File: config.mk
export PLATFORM = asap7
export DESIGN_NAME = lane_scatter_gather
export DESIGN_NICKNAME = d
export VERILOG_FILES = /design/src/rtl/lane_scatter_pkg.sv /design/src/rtl/ij_to_index.sv /design/src/rtl/lane_scatter_gather.sv
export SDC_FILE = /design/constraint.sdc
export NUM_CORES = 2
export LEC_CHECK = 0
export ABC_AREA = 1
export CORE_MARGIN = 1
export CORE_UTILIZATION = 50
export CORNER = WC
export DETAILED_ROUTE_END_ITERATION = 10
export DONT_BUFFER_PORTS = 1
export PLACE_DENSITY_LB_ADDON = 0.1
export SLEW_MARGIN = 30
export SYNTH_ARGS = -nofsm -noshare
export SYNTH_HDL_FRONTEND = slang
export SYNTH_SLANG_ARGS = --single-unit
File: constraint.sdc
# times in ps, capacitances in fF
create_clock -name clk -period 790 [get_ports clk]
set_clock_uncertainty 15 [all_clocks]
set_input_delay 158 -clock clk [delete_from_list [all_inputs] [get_ports clk]]
set_output_delay 158 -clock clk [all_outputs]
set_load 5 [all_outputs]
File: src/rtl/lane_scatter_pkg.sv
// Shared types and grid helpers for the lane scatter/gather block.
// The coordinate map is the inverse of the team's index-to-(i,j) mapping.
package lane_scatter_pkg;

   localparam int GRID  = 5;
   localparam int LANES = 25;
   localparam int IDX_W = 5;

   typedef enum logic {FILL, DRAIN} state_t;

   // Operands never exceed 7 after the +2 offset wraps in 3 bits, so one subtraction suffices.
   function automatic logic [2:0] mod_grid(input logic [2:0] v);
      return (v >= 3'(GRID)) ? v - 3'(GRID) : v;
   endfunction

   function automatic logic [IDX_W-1:0] ij_to_idx(input logic [2:0] i, input logic [2:0] j);
      logic [2:0] row;
      logic [2:0] col;
      row = mod_grid(j + 3'd2);
      col = mod_grid(i + 3'd2);
      return IDX_W'(row) * IDX_W'(GRID) + IDX_W'(col);
   endfunction

endpackage

File: src/rtl/ij_to_index.sv
// Combinational (i,j) -> linear lane index conversion with a legality flag.
module ij_to_index
   import lane_scatter_pkg::*;
(
   input  logic [2:0]       i,
   input  logic [2:0]       j,
   output logic [IDX_W-1:0] idx,
   output logic             legal
);

   assign idx   = ij_to_idx(i, j);
   assign legal = (i < 3'(GRID)) && (j < 3'(GRID));

endmodule

File: src/rtl/lane_scatter_gather.sv
// Collects 25 lanes addressed by (i,j) in any order, then streams them out in linear order.
// Define LANE_SCATTER_ERR_EN to enable the sticky err flag for illegal or duplicate writes.
module lane_scatter_gather
   import lane_scatter_pkg::*;
#(
   parameter int LANE_W = 64
)
(
   input  logic              clk,
   input  logic              rst,
   input  logic              in_valid,
   output logic              in_ready,
   input  logic [2:0]        in_i,
   input  logic [2:0]        in_j,
   input  logic [LANE_W-1:0] in_data,
   output logic              out_valid,
   input  logic              out_ready,
   output logic [IDX_W-1:0]  out_index,
   output logic [LANE_W-1:0] out_data,
   output logic              done,
   output logic              err
);

   localparam logic [IDX_W-1:0] LAST_IDX = IDX_W'(LANES - 1);

   state_t             state, state_nxt;
   logic [LANE_W-1:0]  lanes [LANES];
   logic [LANES-1:0]   filled;
   logic [LANES-1:0]   wr_mask;
   logic [IDX_W-1:0]   cnt;
   logic [IDX_W-1:0]   wr_idx;
   logic               wr_legal;
   logic               accept;
   logic               wr;

   ij_to_index u_map (
      .i     (in_i),
      .j     (in_j),
      .idx   (wr_idx),
      .legal (wr_legal)
   );

   assign accept    = in_valid && (state == FILL);
   assign wr        = accept && wr_legal;
   assign wr_mask   = LANES'(1) << wr_idx;
   assign out_index = cnt;
   assign out_data  = lanes[cnt];

   // State register
   always_ff @(posedge clk or posedge rst) begin
      if (rst) state <= FILL;
      else     state <= state_nxt;
   end

   // Next state and handshake outputs; drain starts once the bitmap would become full
   always_comb begin
      state_nxt = state;
      in_ready  = 1'b0;
      out_valid = 1'b0;
      done      = 1'b0;
      case (state)
         FILL: begin
            in_ready = 1'b1;
            if (wr && ((filled | wr_mask) == '1)) state_nxt = DRAIN;
         end
         DRAIN: begin
            out_valid = 1'b1;
            if (out_ready && (cnt == LAST_IDX)) begin
               done      = 1'b1;
               state_nxt = FILL;
            end
         end
         default: state_nxt = FILL;
      endcase
   end

   // Bitmap and drain counter; the final handshake clears both for the next frame
   always_ff @(posedge clk or posedge rst) begin
      if (rst) begin
         filled <= '0;
         cnt    <= '0;
      end else if (state == FILL) begin
         if (wr) filled <= filled | wr_mask;
      end else if (out_ready) begin
         if (cnt == LAST_IDX) begin
            cnt    <= '0;
            filled <= '0;
         end else begin
            cnt <= cnt + IDX_W'(1);
         end
      end
   end

   // Lane storage is deliberately left unreset
   always_ff @(posedge clk) begin
      if (wr) lanes[wr_idx] <= in_data;
   end

`ifdef LANE_SCATTER_ERR_EN
   logic err_q;

   // Sticky flag: an accepted write that is off-grid or lands on an already-filled lane
   always_ff @(posedge clk or posedge rst) begin
      if (rst)                                      err_q <= 1'b0;
      else if (accept && (!wr_legal || filled[wr_idx])) err_q <= 1'b1;
   end

   assign err = err_q;
`else
   assign err = 1'b0;
`endif

endmodule

==> flow_metrics.env <==
export IMPL_fin_crit_sh_pct=105
export IMPL_routed_wl_mm=30.2
export IMPL_overflow=0
export IMPL_track_usage_pct=14.4
export IMPL_die_width_um=48.6
export IMPL_grt_pass1_wl_mm=41.8
export IMPL_cts_root_buffer="BUFx16f"
export IMPL_drv_slew=0
export IMPL_syn_cell_area_um2=1090
export IMPL_drc=0
export IMPL_rsz0062_at_grt="true"
export IMPL_ir_worst_vdd_mv=3.15
export IMPL_rows=172
export IMPL_layout_common_cells="2156 x AO21x1, 1600 x DFFHQNx1, 1512 x NOR2x1"
export IMPL_n_fill_cell=10700
export IMPL_ys_ff_latch=1631
export IMPL_hpwl_mm=17.2
export IMPL_reg2reg_depth=11
export IMPL_cp_max_fo=27
export IMPL_grt_max_degree=65
export IMPL_clkLatencyLatePin_ps=141
export IMPL_numCtsBuffers=94
export IMPL_fin_crit_ps=828
export IMPL_max_freq_ghz=1.21
export IMPL_cts_tree="done"
export IMPL_hp_class="in2reg"
export IMPL_ios=147
export IMPL_nets=8390
export IMPL_relSlewSlack_pct=27.6
export IMPL_layout_commonest_cell="AO21x1"
export IMPL_p_leak_nw=14500
export IMPL_fin_ws_ps=-38.5
export IMPL_die_h_um=48.6
export IMPL_reg2reg_from="out_index[0]$_DFFE_PP0P_"
export IMPL_cp_end_kind="output pin"
export IMPL_p_per_area_nw_per_um2=8180
export IMPL_dp_cells=8400
export IMPL_grt_pass1_vias=64500
export IMPL_synthDistinctLibCells=39
export IMPL_io_buffers=0
export IMPL_drt_iter0_drc=1721
export IMPL_crit_start="out_index[0]$_DFFE_PP0P_"
export IMPL_synth_ff_type="DFFHQNx1"
export IMPL_clk_pin_slew_ps=24
export IMPL_r2r_slack_ps=116
export IMPL_critPathRequiredTime_ps=617
export IMPL_hold_ws_ps=16.1
export IMPL_synth_cells=8339
export IMPL_worstPathArrival_ps=655
export IMPL_initial_core_util_pct=50.2
export IMPL_dr_pass1_iters=5
export IMPL_violations="negative setup slack"
export IMPL_diodes=0
export IMPL_endpoint="out_data[31]"
export IMPL_final_cells=8825
export IMPL_finalHoldViolCount=0
export IMPL_synthArstFlopShare_pct=1.90
export IMPL_r2r_end="out_index[3]$_DFFE_PP0P_"
export IMPL_worstMarginPinSlew_ps=232
export IMPL_vias=77100
export IMPL_drv_cap=0
export IMPL_place_congestion=0.572
export IMPL_core_area_um2=2160
export IMPL_clock_path_buffers=3
export IMPL_outcome="finished, violations left"
export IMPL_setup_viol=63
export IMPL_h_tree_depth=3
export IMPL_ys_seq_area_share_pct=44.0
export IMPL_cts_sinks=1631
export IMPL_drive_above_1_share_pct=21.2
export IMPL_dieArea_um2=2360
export IMPL_avgViaCountPerCell=8.74
export IMPL_critPathLaunchType="register"
export IMPL_critical_path_class="reg2out"
export IMPL_ys_warn_count=1
export IMPL_area_growth_syn_to_layout_pct=7.73
export IMPL_finalPower_mw=9.59
export IMPL_ant_nets=0
export IMPL_synth_avg_cell_area_um2=0.130
export IMPL_drt_wirelength_per_cell_um=3.43
[synth_stat cells (2+ instances only)]
master          n  area, um2
BUFx12f        16       4.20
NAND2x1       446       39.0
AND3x2          2      0.204
INVx3           3      0.219
OAI21x1       102       11.9
BUFx4f         25       2.92
AO32x1        128       14.9
NOR2x1       1513        132
OA22x2         64       9.33
AND4x1          2      0.204
DFFHQNx1     1600        467
BUFx4           2      0.204
AO21x1       2156        189
INVx1         243       10.6
OA211x2        19       2.22
BUFx2         615       44.8
AND2x2         41       3.59
NOR2x2          7       1.02
BUFx3          95       8.31
NOR3x1          3      0.481
AND3x1        147       12.9
AO221x1        46       6.71
XOR2x2         10       1.60
OA21x2        247       25.2
DFFASRHQNx1    31       11.8
INVx2          12      0.700
NAND2x2         5      0.729
AO21x2        490       50.0
AOI21x1       159       18.5
AOI221x1       17       3.47
NAND3x1         8       1.28
AND3x4         10       2.04
BUFx6f         69       10.1
[cell families (layout without fill, tap and decap cells)]
| family | count (synthesis) | in the layout | share of synthesized area, % |
|---|---|---|---|
| other | 2 | 32 | 0.00805 |
| AO/OA/AOI/OAI | 3428 | 3428 | 30.4 |
| adder cells (fa/ha/maj) | 1 | 1 | 0.0121 |
| buffers and inverters | 1081 | 1106 | 7.56 |
| XOR/XNOR | 10 | 10 | 0.148 |
| AND/OR/NAND/NOR | 2186 | 2186 | 17.8 |
| flip-flops | 1631 | 1631 | 44.0 |
[state kept, by name (all words and copies together), names as in the netlist]
signal	cells
state	1
filled	25
out_index	5
lanes	1600
[layout make-up]
cell class                 instances  area [um2]  area share, %
multi-input combinational       5625         527           45.0
timing repair inverter             1      0.0875        0.00747
timing repair buffer             672        86.4           7.37
inverter                         259        12.1           1.04
tie                               32        1.40          0.120
clock buffer                     147        50.3           4.29
clock inverter                    27        2.86          0.244
tap                              431        12.6           1.07
sequential                      1631         478           40.8
[metrics by stage]
stage	instance area, um2	utilization, %	TNS, ps	worst slack [ps]
after floorplan	1090	-	0	54.1
after global placement	1080	49.7	0	6.88
after detailed placement	1080	49.8	0	4.34
after CTS	1160	53.5	-1865	-38.9
after global routing	1170	54.1	-2882	-65.4
final	1170	54.1	-1143	-38.5
[power by group]
group	leakage, nW	switching [mW]	internal (mW)
sequential	5320	0.434	3.10
clock	1150	0.707	1.13
combinational	8060	2.02	2.19
total	14500	3.16	6.42
[critical path, stage by stage, from the launching register on]
cell and delay (ps):
DFFASRHQNx1 93, BUFx6f 41, BUFx6f 33, BUFx12f 35, BUFx12f 33, NAND2x1 29, AO32x1 39, OA21x2 36
OAI21x1 17, OA211x2 63, AOI21x1 33, BUFx6f 42
[layer usage]
| layer | vias to the layer above | part of all wire [%] | track usage (%) | routed length (um) |
|---|---|---|---|---|
| M7 | - | 0 | 0 | 0 |
| M6 | 0 | 0.0066 | 0 | 2 |
| M5 | 4 | 1.5 | 1.55 | 448 |
| M4 | 296 | 11 | 3.46 | 3460 |
| M3 | 4813 | 46 | 28.2 | 14000 |
| M2 | 44000 | 41 | 36.9 | 12300 |
| M1 | 28000 | - | - | - |
[timing repair]
item | in CTS | in global routing
gates resized for setup | 306 | 106
endpoints found under the setup margin | 65 | 65
hold endpoints to repair | 627 | 1
setup buffers | 38 | 35
gates cloned | 32 | 32
pin swaps | 52 | 57
hold buffers | 112 | 1
[worst min path at each step]
stage	to	depth (start not counted)	slack, ps	from
2_1_floorplan	filled[15]$_DFFE_PP0P_	1	71	filled[15]$_DFFE_PP0P_
3_3_place_gp	filled[20]$_DFFE_PP0P_	1	76	filled[20]$_DFFE_PP0P_
3_5_place_dp	filled[20]$_DFFE_PP0P_	1	75	filled[20]$_DFFE_PP0P_
4_1_cts	lanes[22][52]$_DFFE_PP_	1	0.0002	in_data[52]
5_1_grt	lanes[19][23]$_DFFE_PP_	1	1	in_data[23]
6_report	lanes[4][35]$_DFFE_PP_	1	16	in_data[35]
No activity file was read; power rests on OpenSTA's default activity.
